==> src/rtl/uart_tx_buffer_pkg.sv <==
// Shared definitions for the buffered 8N1 UART transmitter:
// FSM state encoding and frame constants.
package uart_tx_buffer_pkg;

    typedef enum logic [1:0] {
        ST_IDLE  = 2'd0,
        ST_START = 2'd1,
        ST_DATA  = 2'd2,
        ST_STOP  = 2'd3
    } tx_state_e;

    localparam int DATA_BITS  = 8;
    localparam int FRAME_BITS = 10;
    localparam int BIT_IDX_W  = $clog2(DATA_BITS);

    // Line level driven while the FSM sits in a given state.
    function automatic logic line_level(input tx_state_e st, input logic data_lsb);
        logic lvl;
        lvl = 1'b1;
        case (st)
            ST_START: lvl = 1'b0;
            ST_DATA:  lvl = data_lsb;
            default:  lvl = 1'b1;
        endcase
        return lvl;
    endfunction

endpackage

==> src/rtl/uart_tx_buffer_sync_fifo.sv <==
// Synchronous FIFO with occupancy count; pushes into a full FIFO and pops
// from an empty FIFO are ignored, so the count can neither wrap nor underflow.
module sync_fifo #(
    parameter int DEPTH = 16,
    parameter int WIDTH = 8
) (
    input  logic                     clk,
    input  logic                     rst,
    input  logic                     push,
    input  logic                     pop,
    input  logic [WIDTH-1:0]         din,
    output logic [WIDTH-1:0]         dout,
    output logic                     full,
    output logic                     empty,
    output logic [$clog2(DEPTH):0]   count
);

    localparam int PTR_W = $clog2(DEPTH);
    localparam logic [PTR_W:0] FULL_CNT = (PTR_W + 1)'(DEPTH);

    logic [WIDTH-1:0] mem_q [DEPTH];
    logic [PTR_W-1:0] wr_ptr_q, wr_ptr_d;
    logic [PTR_W-1:0] rd_ptr_q, rd_ptr_d;
    logic [PTR_W:0]   count_q, count_d;
    logic             do_push;
    logic             do_pop;

    // Full/empty come from the registered count, so a pop in the same
    // cycle never makes room for a push into a full FIFO.
    always_comb begin
        full     = (count_q == FULL_CNT);
        empty    = (count_q == '0);
        do_push  = rst && push && !full;
        do_pop   = rst && pop && !empty;
        wr_ptr_d = wr_ptr_q;
        rd_ptr_d = rd_ptr_q;
        count_d  = count_q;
        if (do_push) begin
            wr_ptr_d = wr_ptr_q + 1'b1;
        end
        if (do_pop) begin
            rd_ptr_d = rd_ptr_q + 1'b1;
        end
        if (do_push && !do_pop) begin
            count_d = count_q + 1'b1;
        end else if (do_pop && !do_push) begin
            count_d = count_q - 1'b1;
        end
    end

    always_ff @(posedge clk) begin
        if (!rst) begin
            wr_ptr_q <= '0;
            rd_ptr_q <= '0;
            count_q  <= '0;
        end else begin
            wr_ptr_q <= wr_ptr_d;
            rd_ptr_q <= rd_ptr_d;
            count_q  <= count_d;
        end
    end

    // Storage needs no reset; only the pointers and count define validity.
    always_ff @(posedge clk) begin
        if (do_push) begin
            mem_q[wr_ptr_q] <= din;
        end
    end

    assign dout  = mem_q[rd_ptr_q];
    assign count = count_q;

endmodule

==> src/rtl/uart_tx_buffer.sv <==
// Buffers characters from the core's simulated UART port and serialises them
// as 8N1 on tx; the core is never stalled, overflowing characters are dropped.
import uart_tx_buffer_pkg::*;

module uart_tx_buffer #(
    parameter int DEPTH   = 16,
    parameter int CLK_DIV = 868
) (
    input  logic                     clk,
    input  logic                     rst,
    input  logic [7:0]               char_in,
    input  logic                     char_valid,
    output logic                     tx,
    output logic                     busy,
    output logic                     fifo_full,
    output logic [$clog2(DEPTH):0]   fifo_count,
    output logic                     overflow
);

    localparam int BAUD_W = $clog2(CLK_DIV);
    localparam logic [BAUD_W-1:0]    BAUD_LAST = BAUD_W'(CLK_DIV - 1);
    localparam logic [BIT_IDX_W-1:0] LAST_BIT  = BIT_IDX_W'(DATA_BITS - 1);

    tx_state_e             state_q, state_d;
    logic [BAUD_W-1:0]     cnt_q, cnt_d;
    logic [BIT_IDX_W-1:0]  bit_idx_q, bit_idx_d;
    logic [7:0]            shift_q, shift_d;
    logic                  tx_q, tx_d;
    logic                  overflow_q, overflow_d;

    logic                  fifo_pop;
    logic                  fifo_empty;
    logic [7:0]            fifo_dout;
    logic                  baud_end;

    sync_fifo #(
        .DEPTH (DEPTH),
        .WIDTH (8)
    ) u_fifo (
        .clk   (clk),
        .rst   (rst),
        .push  (char_valid),
        .pop   (fifo_pop),
        .din   (char_in),
        .dout  (fifo_dout),
        .full  (fifo_full),
        .empty (fifo_empty),
        .count (fifo_count)
    );

    always_comb begin
        state_d    = state_q;
        cnt_d      = cnt_q + 1'b1;
        bit_idx_d  = bit_idx_q;
        shift_d    = shift_q;
        fifo_pop   = 1'b0;
        baud_end   = (cnt_q == BAUD_LAST);
        overflow_d = overflow_q || (char_valid && fifo_full);
        // tx follows the state held during the cycle, one edge late, so the
        // line only ever changes on a clock edge.
        tx_d       = line_level(state_q, shift_q[0]);

        case (state_q)
            ST_IDLE: begin
                cnt_d = '0;
                if (!fifo_empty) begin
                    fifo_pop = 1'b1;
                    shift_d  = fifo_dout;
                    state_d  = ST_START;
                end
            end
            ST_START: begin
                if (baud_end) begin
                    cnt_d     = '0;
                    bit_idx_d = '0;
                    state_d   = ST_DATA;
                end
            end
            ST_DATA: begin
                if (baud_end) begin
                    cnt_d   = '0;
                    shift_d = {1'b0, shift_q[7:1]};
                    if (bit_idx_q == LAST_BIT) begin
                        state_d = ST_STOP;
                    end else begin
                        bit_idx_d = bit_idx_q + 1'b1;
                    end
                end
            end
            ST_STOP: begin
                if (baud_end) begin
                    cnt_d = '0;
                    // Chain straight into the next start bit when data waits.
                    if (!fifo_empty) begin
                        fifo_pop = 1'b1;
                        shift_d  = fifo_dout;
                        state_d  = ST_START;
                    end else begin
                        state_d = ST_IDLE;
                    end
                end
            end
            default: begin
                cnt_d   = '0;
                state_d = ST_IDLE;
            end
        endcase
    end

    always_ff @(posedge clk) begin
        if (!rst) begin
            state_q    <= ST_IDLE;
            cnt_q      <= '0;
            bit_idx_q  <= '0;
            shift_q    <= '0;
            tx_q       <= 1'b1;
            overflow_q <= 1'b0;
        end else begin
            state_q    <= state_d;
            cnt_q      <= cnt_d;
            bit_idx_q  <= bit_idx_d;
            shift_q    <= shift_d;
            tx_q       <= tx_d;
            overflow_q <= overflow_d;
        end
    end

    assign tx       = tx_q;
    assign overflow = overflow_q;
    assign busy     = (state_q != ST_IDLE) || !fifo_empty;

endmodule
==> config.mk <==
export PLATFORM = asap7
export DESIGN_NAME = uart_tx_buffer
export DESIGN_NICKNAME = d
export VERILOG_FILES = /design/src/rtl/uart_tx_buffer_pkg.sv /design/src/rtl/uart_tx_buffer_sync_fifo.sv /design/src/rtl/uart_tx_buffer.sv
export SDC_FILE = /design/constraint.sdc
export NUM_CORES = 1
export LEC_CHECK = 0
export ABC_AREA = 1
export BUFFER_PORTS_ARGS = -buffer_cell BUFx4_ASAP7_75t_R
export CELL_PAD_IN_SITES_DETAIL_PLACEMENT = 0
export CELL_PAD_IN_SITES_GLOBAL_PLACEMENT = 2
export CORE_MARGIN = 1
export CORE_UTILIZATION = 38
export CORNER = BC
export CTS_BUF_LIST = BUFx16f_ASAP7_75t_R
export DETAILED_ROUTE_END_ITERATION = 10
export GPL_ROUTABILITY_DRIVEN = 1
export GPL_TIMING_DRIVEN = 0
export HOLD_SLACK_MARGIN = 5.0
export PLACE_DENSITY_LB_ADDON = 0.1
export REMOVE_ABC_BUFFERS = 1
export SLEW_MARGIN = 30
export SYNTH_ARGS = -nofsm -noshare
export SYNTH_HDL_FRONTEND = slang
export SYNTH_SLANG_ARGS = --single-unit
==> constraint.sdc <==
# times in ps, capacitances in fF
create_clock -name clk -period 267 [get_ports clk]
set_clock_uncertainty 20 [all_clocks]
set_input_delay 13.35 -clock clk [delete_from_list [all_inputs] [get_ports clk]]
set_output_delay 13.35 -clock clk [all_outputs]
set_load 0.5 [all_outputs]
==> summary.txt, run 1 <==
Outcome
  – Run status: complete, no violations

Worst setup path
  – CP required: 281 ps
  – Crit. End Element: register
  – Worst Setup EP: shift_q[7]$_SDFFE_PN0P_
  – Worst r2r dst: shift_q[7]$_SDFFE_PN0P_
  – Crit path launch type: register
  – Crit path largest cell delay: 54 ps
  – Reg2reg setup slack: 0.7 ps
  – Critical-path top delay cell: DFFHQNx3
  – Worst reg-to-reg path cell count: 10
  – Worst path cell trace: BUFx16f, INVx13, BUFx16f, AO21x1, OA21x2, AOI21x1, OAI21x1, NAND2x1, NAND2x1, AOI21x1
  – CP max FO: 28
  – Crit Path Class: register to register
  – CP arrival: 280 ps

Global routing
  – Vias in the first global route: 7497
  – GRT Residual Overflow: 0
  – GRT Overall Usage: 8.25%
  – First-pass GRT wire length: 3940 µm
  – Largest net degree at the start of global routing: 38

Timing
  – Worst relative slew slack: 56.6%
  – Setup violators final: 0
  – Highest Clock Rate: 3750 MHz
  – Worst Tran Pin Value: 139 ps
  – Period utilization: 99.7%
  – Sum Neg Setup Slack: 0 ps
  – Min Tclk post-route: 266 ps
  – RSZ-0062 raised after global routing: yes
  – Final-report hold violation count: 0
  – Slew Viols, Final: 0

Pwr
  – PD cells: 27800 nW/µm²
  – P_leak: 90.9 nW
  – Peak supply drop: 11100 µV

CTS
  – Clock Path Buffers: 2
  – Root Buffer Master: BUFx16f
  – Worst-Skew Late Latency: 49 ps
  – Clock transition at the registers of the reported paths: 11 ps
  – H-tree levels: 4
  – Clock sinks: 170
  – TritonCTS Buffers: 17
  – CTS tree: done

Placed design
  – Placed Area: 123 µm²
  – Detailed Place HPWL: 1620 µm
  – Placer Congestion: 0.550
  – PortBufs: 19

Floorplan
  – Row cnt: 66
  – CORE AREA: 319 µm²
  – Die footprint: 396 µm²
  – Die span in x: 19.9 µm
  – Die Height: 19.9 µm
  – Ports: 20
  – Starting Density: 38.3%

Detailed routing
  – Vias per cell: 6.78
  – DR WL/cell: 2.29 µm
  – First-pass DRT Iterations: 3
  – Final wirelength: 2600 µm
  – Routed Antenna Nets: 0
  – # DRC: 0
  – Vias: 7725
  – Initial DRC count: 116

Yosys
  – Simple logic cell fraction of the synthesized area: 21.7%
  – Post-synth top area share: 40.7%
  – Post-synthesis adder-cell area fraction: 0.335%
  – Largest family of logic cells by synthesized area: compound AO/OA/AOI/OAI gates
  – Synthesized area: 122 µm²
  – Post-synth top area cell: DFFHQNx1
  – Synth Instances: 954
  – Most frequent cells after synthesis: DFFHQNx1 (170), AO21x1 (126), OA21x2 (122)
  – Mean Syn Cell Area: 0.128 µm²
  – Ys async rst share: 0%
  – Synth Warn #: 1
  – Sequential-to-total area share from yosys stat: 40.7%
  – Cell with the most instances after synthesis: DFFHQNx1
  – Top_reg_cell synth: DFFHQNx1
  – Top cells by area, synth: DFFHQNx1 (41%), OA21x2 (10%), AO21x1 (9.0%)
  – Library cells used by synthesis: 33
  – #FFs+latches synth: 170
  – Compound-Gate Fraction of Synth Area: 28.8%
  – XOR/XNOR Fraction of Synth Area: 0.526%

Finish
  – # diodes: 0
  – Post-layout util: 42.7%
  – Cell area after layout: 136 µm²
  – Share of layout cells above drive strength 1: 29.2%
  – Area delta synth->final: 11.4%
  – Final nets: 1008

Worst hold path
  – Worst hold path type: input pin to register

Job
  – Max-cap violation count: 0
## cell type report
cell class / instances / area, µm²
repair buffers: 79 / 7.55
fillers: 1547 / 183
repair inverters: 1 / 0.117
multi-input cells: 630 / 62.7
flip-flops and latches: 170 / 49.7
clock inverters: 11 / 0.962
well taps: 132 / 3.85
inverters: 96 / 4.53
clock buffers: 20 / 6.42
## critical path, delay by kind of cell (launching register included)
| kind | cells | cell delay, ps |
|---|---|---|
| compound gates | 5 | 71 |
| buf+inv | 3 | 49 |
| flops | 1 | 54 |
| simple gates | 2 | 24 |
## power by group
group	total, mW	internal (mW)	switching [mW]
Sequential	1.27	1.18	0.0922
Combinational	1.38	0.634	0.745
Clock	1.13	0.699	0.426
Total	3.77	2.51	1.26
## worst min-delay path by stage
stage	slack [ps]	depth (start not counted)	startpoint	end
finish	11	6	rst	u_fifo.count[1]$_SDFFE_PN0P_
global route	11	6	rst	u_fifo.count[1]$_SDFFE_PN0P_
CTS	8	5	char_in[1]	u_fifo.mem_q[10][1]$_DFFE_PP_
detailed placement	23	2	char_in[6]	u_fifo.mem_q[15][6]$_DFFE_PP_
global placement	23	2	char_in[6]	u_fifo.mem_q[15][6]$_DFFE_PP_
floorplan	-8	2	rst	u_fifo.count[0]$_SDFFE_PN0P_
## registers in the layout, summed over array words and instances, names as in the netlist, 2 cells and up, named ones only
register / cells
u_fifo.rd_ptr_q: 4
u_fifo.mem_q: 128
state_q: 2
u_fifo.wr_ptr_q: 4
shift_q: 8
cnt_q: 10
bit_idx_q: 3
u_fifo.count: 5
## through the flow
stage / hold WS (ps) / setup WS [ps] / instances / total power, mW
after floorplan: -7.90 / -269 / 896 / 2.32
after global placement: 22.6 / -459 / 1047 / 2.48
after detailed placement: 22.8 / -95.2 / 1050 / 2.54
after CTS: 8.45 / 0.120 / 1135 / 3.76
after global routing: 10.9 / -5.48 / 1139 / 3.88
final: 10.8 / 0.687 / 1139 / 3.77
## cells by family (layout without fill, tap and decap cells)
group / after synthesis / in the layout
AOI/OAI and AO/OA: 344 / 344
and+or+nand+nor: 280 / 280
buffers and inverters: 154 / 207
xor gates and xnor gates: 4 / 4
DFF: 170 / 170
adders and majority gates: 2 / 2
## layer usage
metal	GRT usage, %	wire length, µm
M7	0	0
M6	0	0
M5	1.55	29
M4	1.92	80
M3	19.2	1440
M2	16.8	1050
## cell usage in the layout (no fill, tap or decap), types with 2 or more instances in the layout
| cell | n |
|---|---|
| AND2x2 | 12 |
| AND2x4 | 2 |
| AND3x1 | 20 |
| AND3x4 | 2 |
| AO21x1 | 126 |
| AO21x2 | 4 |
| AOI211x1 | 9 |
| AOI21x1 | 41 |
| BUFx16f | 23 |
| BUFx2 | 37 |
| BUFx3 | 17 |
| BUFx4 | 19 |
| BUFx6f | 2 |
| DFFHQNx1 | 163 |
| DFFHQNx2 | 5 |
| DFFHQNx3 | 2 |
| FAx1 | 2 |
| INVx1 | 89 |
| INVx2 | 9 |
| INVx3 | 5 |
| INVx4 | 2 |
| NAND2x1 | 120 |
| NAND2x2 | 17 |
| NAND3x1 | 4 |
| NOR2x1 | 90 |
| NOR2x2 | 2 |
| NOR3x1 | 3 |
| OA21x2 | 122 |
| OAI21x1 | 41 |
| OR2x2 | 2 |
| OR3x1 | 2 |
| XOR2x2 | 3 |
## repair_timing
item	4_1_cts	5_1_grt
gates resized for setup	14	9
hold buffers	37	0
hold endpoints to repair	124	0
endpoints found under the setup margin	28	16
pin swaps	9	6
setup buffers	17	2
gates cloned	0	2
(Power assumes the default switching activity.)
==> inputs of run 2 (changes only) <==
Settings changed: CORE_MARGIN 1 to not set, SETUP_SLACK_MARGIN set to 5.0.
==> run 2 against run 1 <==
- via count is 0.87% higher
- first-iteration DRC count grew 2.6%
- die area did not move
- maximum frequency up 1.7%
- global-route usage is essentially flat
- combinational power about the same
- power up 0.25%
- wire length rose by 0.15%
- non-clock buffer count up 8
- critical path type unchanged
- highest routed layer unchanged
==> summary.txt, run 2 (same netlist as run 1, synthesis figures left out) <==
Detailed routing
  – Vias per cell: 6.79 (+0.16%)
  – Routed Antenna Nets: 0 (unchanged)
  – Initial DRC count: 119 (+2.6%)
  – DR WL/cell: 2.27 µm (-0.54%)
  – First-pass DRT Iterations: 3 (unchanged)
  – Vias: 7792 (+0.87%)
  – Final wirelength: 2610 µm (+0.15%)
  – # DRC: 0 (unchanged)

Worst setup path
  – Crit Path Class: register to register
  – Worst reg-to-reg path cell count: 10 (unchanged)
  – CP required: 281 ps (about the same)
  – Worst r2r dst: shift_q[7]$_SDFFE_PN0P_
  – Crit. End Element: register
  – CP max FO: 28 (unchanged)
  – Reg2reg setup slack: 5 ps (+4 ps)
  – Crit path launch type: register
  – CP arrival: 276 ps (-4 ps)

Finish
  – Most frequent cells in the layout: DFFHQNx1 (163), AO21x1 (126), OA21x2 (122), NAND2x1 (120), NOR2x1 (90)
  – Biggest registers after layout: u_fifo.mem_q (128), cnt_q (10), shift_q (8)
  – Commonest non-fill, non-tap cell in the layout: DFFHQNx1
  – FILL cells: 1538 (-0.58%)
  – Post-layout util: 42.9% (+0.26 points)
  – Share of layout cells above drive strength 1: 29.8% (+0.56 points)
  – # diodes: 0 (unchanged)
  – Area of the multi-input gates: 62.7 µm² (unchanged)
  – Layout Cells excl Fill: 1147 (+0.70%)
  – Top reg by flops: u_fifo.mem_q
  – Max reg flops: 128 (unchanged)
  – Final nets: 1016 (+0.79%)
  – Area delta synth->final: 12.1%
  – Sequential cell area: 49.7 µm² (unchanged)

Floorplan
  – Die footprint: 396 µm² (unchanged)
  – Ports: 20 (unchanged)
  – CORE AREA: 319 µm² (unchanged)
  – Starting Density: 38.3% (unchanged)
  – Die span in x: 19.9 µm (unchanged)
  – Die Height: 19.9 µm (unchanged)
  – Row cnt: 66 (unchanged)

Global routing
  – Vias in the first global route: 7517 (+0.27%)
  – Largest net degree at the start of global routing: 38 (unchanged)
  – First-pass GRT wire length: 3950 µm (+0.28%)
  – GRT Overall Usage: 8.26% (+0.016 points)
  – GRT Residual Overflow: 0 (unchanged)

Pwr
  – P_leak: 92.3 nW (+1.5%)
  – Peak supply drop: 11100 µV (about the same)
  – PD cells: 27700 nW/µm² (-0.35%)

Worst hold path
  – Hold-critical path depth: 6 (unchanged)
  – Worst hold path type: input pin to register
  – Hold path endpoint: u_fifo.count[1]$_SDFFE_PN0P_
  – Start point of the worst hold path: rst

Timing
  – Period utilization: 98.1% (-1.6 points)
  – Highest Clock Rate: 3820 MHz (+1.7%)
  – Worst relative slew slack: 56.3% (-0.29 points)
  – Setup violators final: 0 (unchanged)
  – Final-report hold violation count: 0 (unchanged)
  – Slew Viols, Final: 0 (unchanged)
  – Min Tclk post-route: 262 ps (-4.36 ps)
  – Worst Tran Pin Value: 140 ps (+0.931 ps)
  – RSZ-0062 raised after global routing: yes

Placed design
  – Detailed Place HPWL: 1620 µm (unchanged)
  – Placed cell count: 1050 (unchanged)
  – PortBufs: 19 (unchanged)
  – Placer Congestion: 0.550 (unchanged)

CTS
  – CTS tree: done
  – Clock sinks: 170 (unchanged)
  – Root Buffer Master: BUFx16f
  – Worst-Skew Late Latency: 49 ps (about the same)
  – TritonCTS Buffers: 17 (unchanged)
  – H-tree levels: 4 (unchanged)
  – Clock Path Buffers: 2 (unchanged)
  – Clock transition at the registers of the reported paths: 11 ps (about the same)

Job
  – Max-cap violation count: 0 (unchanged)

Outcome
  – Run status: complete, no violations
## run 2: how the worst max path moves through the flow
stage | startpoint | endpoint | slack, ps | cells past startpoint
3_5_place_dp | register | shift_q[7]$_SDFFE_PN0P_ | -95 | 8
4_1_cts | u_fifo.count[0]$_SDFFE_PN0P_ | u_fifo.count[3]$_SDFFE_PN0P_ | 2 | 11
6_report | register | shift_q[7]$_SDFFE_PN0P_ | 5 | 10
3_3_place_gp | register | shift_q[7]$_SDFFE_PN0P_ | -459 | 8
5_1_grt | u_fifo.count[0]$_SDFFE_PN0P_ | u_fifo.count[3]$_SDFFE_PN0P_ | -4 | 12
2_1_floorplan | register | shift_q[7]$_SDFFE_PN0P_ | -269 | 8
## run 2: critical path, cell delays in order, from the launching register on
cell and delay, ps:
DFFHQNx3 53, BUFx16f 20, INVx13 10, BUFx16f 19, AO21x1 19, OA21x2 17
AOI21x1 13, OAI21x1 13, NAND2x1 15, NAND2x1 8, AOI21x1 9
## run 2: per-layer routing
| metal | routed length, µm | vias to the layer above | global-route usage [%] |
|---|---|---|---|
| M4 | 72 | 25 | 1.92 |
| M7 | 0 | - | 0 |
| M5 | 29 | 0 | 1.55 |
| M6 | 0 | 0 | 0 |
| M3 | 1440 | 150 | 19.3 |
| M2 | 1060 | 4414 | 16.9 |
| M1 | - | 3203 | - |
## run 2: through the flow
step	power (mW)	instance area, µm²	TNS, ps	worst slack, ps	hold slack (ps)
after floorplan	2.32	117	-2098	-269	-7.90
after global placement	2.48	122	-3916	-459	22.6
after detailed placement	2.54	123	-1024	-95.2	22.8
after CTS	3.77	136	0	2.07	8.45
after global routing	3.89	137	-5.50	-4.04	10.7
final	3.78	137	0	5.04	11.5
## run 2: final cells by class
class / count / area share [%]
multi-input combinational: 630 / 45.9
timing repair buffer: 87 / 6.10
tap: 132 / 2.82
clock inverter: 11 / 0.704
sequential: 170 / 36.4
timing repair inverter: 1 / 0.0853
clock buffer: 20 / 4.69
inverter: 96 / 3.34
## run 2: repair_timing
| item | CTS | global route |
|---|---|---|
| hold endpoints to repair | 124 | 0 |
| setup buffers | 21 | 8 |
| cloned | 0 | 2 |
| endpoints found under the setup margin | 56 | 24 |
| hold buffers | 36 | 0 |
| pin swaps | 10 | 9 |
| gates resized for setup | 15 | 10 |
## run 2: power by group
| group | switching [mW] | internal (mW) | total (mW) | leakage, nW |
|---|---|---|---|---|
| Sequential | 0.0897 | 1.18 | 1.27 | 25.0 |
| Combinational | 0.750 | 0.642 | 1.39 | 60.2 |
| Clock | 0.426 | 0.699 | 1.12 | 7.01 |
| Total | 1.26 | 2.52 | 3.78 | 92.3 |
==> inputs of run 3 (changes only) <==
Settings changed: CORE_ASPECT_RATIO set to 0.9.
==> run 3 against run 2 <==
- clock-buffer cell count stayed put
- largest power group unchanged
- sequential cell count stayed put
- sequential share of layout area is 0.34 points lower
==> summary.txt, run 3 (same netlist as run 1, synthesis figures left out) <==
Outcome
  – Run status: complete, no violations

Worst setup path
  – CP required: 281 ps (about the same)
  – Crit. End Element: register
  – Crit Path Class: register to register
  – CP arrival: 279 ps (+3 ps)
  – CP max FO: 26 (-7.1%)
  – Crit path launch type: register

Timing
  – Min Tclk post-route: 265 ps (+3.14 ps)
  – Slew Viols, Final: 0 (unchanged)
  – Worst hold slack: 13.4 ps (+1.83 ps)
  – Period utilization: 99.3% (+1.2 points)
  – Worst Tran Pin Value: 139 ps (-1.15 ps)
  – Final-report hold violation count: 0 (unchanged)
  – Setup violators final: 0 (unchanged)
  – Worst relative slew slack: 56.6% (+0.36 points)
  – RSZ-0062 raised after global routing: yes
  – Highest Clock Rate: 3770 MHz (-1.2%)

CTS
  – TritonCTS Buffers: 17 (unchanged)
  – H-tree levels: 4 (unchanged)
  – Worst-Skew Late Latency: 49 ps (about the same)
  – Root Buffer Master: BUFx16f
  – CTS tree: done
  – Clock sinks: 170 (unchanged)
  – Clock transition at the registers of the reported paths: 11 ps (about the same)
  – Clock Path Buffers: 2 (unchanged)

Placed design
  – PortBufs: 19 (unchanged)
  – Detailed Place HPWL: 1620 µm (+0.12%)
  – Placed cell count: 1042 (-0.76%)
  – Placer Congestion: 0.536 (-2.5%)

Finish
  – # diodes: 0 (unchanged)
  – Layout Cells excl Fill: 1150 (+0.26%)
  – Area delta synth->final: 13.2%
  – Biggest registers after layout: u_fifo.mem_q (128), cnt_q (10), shift_q (8)
  – Max reg flops: 128 (unchanged)
  – FILL cells: 1539 (+0.065%)
  – Top reg by flops: u_fifo.mem_q
  – Commonest non-fill, non-tap cell in the layout: DFFHQNx1
  – Post-layout util: 43.7% (+0.82 points)
  – Final nets: 1027 (+1.1%)
  – Share of layout cells above drive strength 1: 30.6% (+0.85 points)
  – Most frequent cells in the layout: DFFHQNx1 (163), AO21x1 (126), OA21x2 (122), NAND2x1 (120), NOR2x1 (90)

Global routing
  – GRT Residual Overflow: 0 (unchanged)
  – First-pass GRT wire length: 4000 µm (+1.1%)
  – Largest net degree at the start of global routing: 40 (+5.3%)
  – GRT Overall Usage: 8.23% (-0.032 points)
  – Vias in the first global route: 7466 (-0.68%)

Pwr
  – P_leak: 94.2 nW (+2.1%)
  – Overall power: 3.84 mW (+1.4%)
  – Peak supply drop: 10400 µV (-6.7%)
  – PD cells: 27800 nW/µm² (+0.49%)

Floorplan
  – Die footprint: 397 µm² (about the same)
  – Die Height: 19.0 µm (-4.6%)
  – Ports: 20 (unchanged)
  – Starting Density: 38.6% (+0.37 points)
  – CORE AREA: 315 µm² (-0.95%)
  – Row cnt: 62 (-6.1%)
  – Die span in x: 20.9 µm (+4.9%)

Worst hold path
  – Worst hold path type: input pin to register

Job
  – Max-cap violation count: 0 (unchanged)

Detailed routing
  – Vias: 8061 (+3.5%)
  – DR WL/cell: 2.37 µm (+4.1%)
  – Initial DRC count: 116 (-2.5%)
  – # DRC: 0 (unchanged)
  – Vias per cell: 7.01 (+3.2%)
  – Routed Antenna Nets: 0 (unchanged)
  – Final wirelength: 2720 µm (+4.3%)
  – First-pass DRT Iterations: 3 (unchanged)
-- run 3: critical path: stages, from the launching register on --
cell and delay (ps):
DFFHQNx3 56, BUFx16f 21, INVx13 9, BUFx16f 17, AND2x4 23, OA21x2 17, AOI21x1 10, OAI21x1 14
NAND2x1 18, NAND2x1 9, AOI21x1 9
-- run 3: cell type report --
class | count | area [µm²] | share of cell area [%]
clock buffer | 20 | 6.42 | 4.65
inverter | 96 | 4.56 | 3.31
tap | 124 | 3.62 | 2.62
multi-input combinational | 630 | 62.8 | 45.5
clock inverter | 11 | 1.37 | 0.993
timing repair buffer | 98 | 9.40 | 6.82
sequential | 170 | 49.7 | 36.0
timing repair inverter | 1 | 0.117 | 0.0845
-- run 3: through the flow --
| step | setup TNS (ps) | cell area [µm²] | worst slack [ps] |
|---|---|---|---|
| CTS | 0 | 136 | 4.02 |
| global placement | -3871 | 122 | -464 |
| global route | -1.52 | 138 | -1.52 |
| floorplan | -2098 | 117 | -269 |
| finish | 0 | 138 | 1.90 |
| detailed placement | -1068 | 123 | -97.2 |
-- run 3: layer usage --
metal	GRT usage (%)	routed length [µm]
M2	17.8	1120
M3	18.6	1460
M4	1.79	104
M5	1.42	29
M6	0	0
M7	0	0
-- run 3: repair_timing --
item / CTS / global route
endpoints found under the setup margin: 71 / 18
pin swaps: 5 / 13
hold buffers: 38 / 0
endpoints found under the hold margin: 120 / 0
setup buffers: 19 / 17
gates resized for setup: 22 / 4
gates cloned: 0 / 3
-- run 3: worst paths after layout --
kind | start | endpoint | slack (ps) | depth (start not counted)
max | register | shift_q[7]$_SDFFE_PN0P_ | 2 | 10
min | char_valid | overflow$_SDFF_PN0_ | 13 | 6
min reg2reg | u_fifo.rd_ptr_q[2]$_SDFFE_PN0P_ | register | 24 | 1
max reg2reg | register | shift_q[7]$_SDFFE_PN0P_ | 2 | 10
-- run 3: power breakdown --
| part | switching, mW | total (mW) | internal (mW) | leakage, nW |
|---|---|---|---|---|
| clock | 0.451 | 1.16 | 0.706 | 7.23 |
| combinational | 0.772 | 1.42 | 0.645 | 61.9 |
| sequential | 0.0882 | 1.26 | 1.17 | 25.0 |
| total | 1.31 | 3.84 | 2.52 | 94.2 |
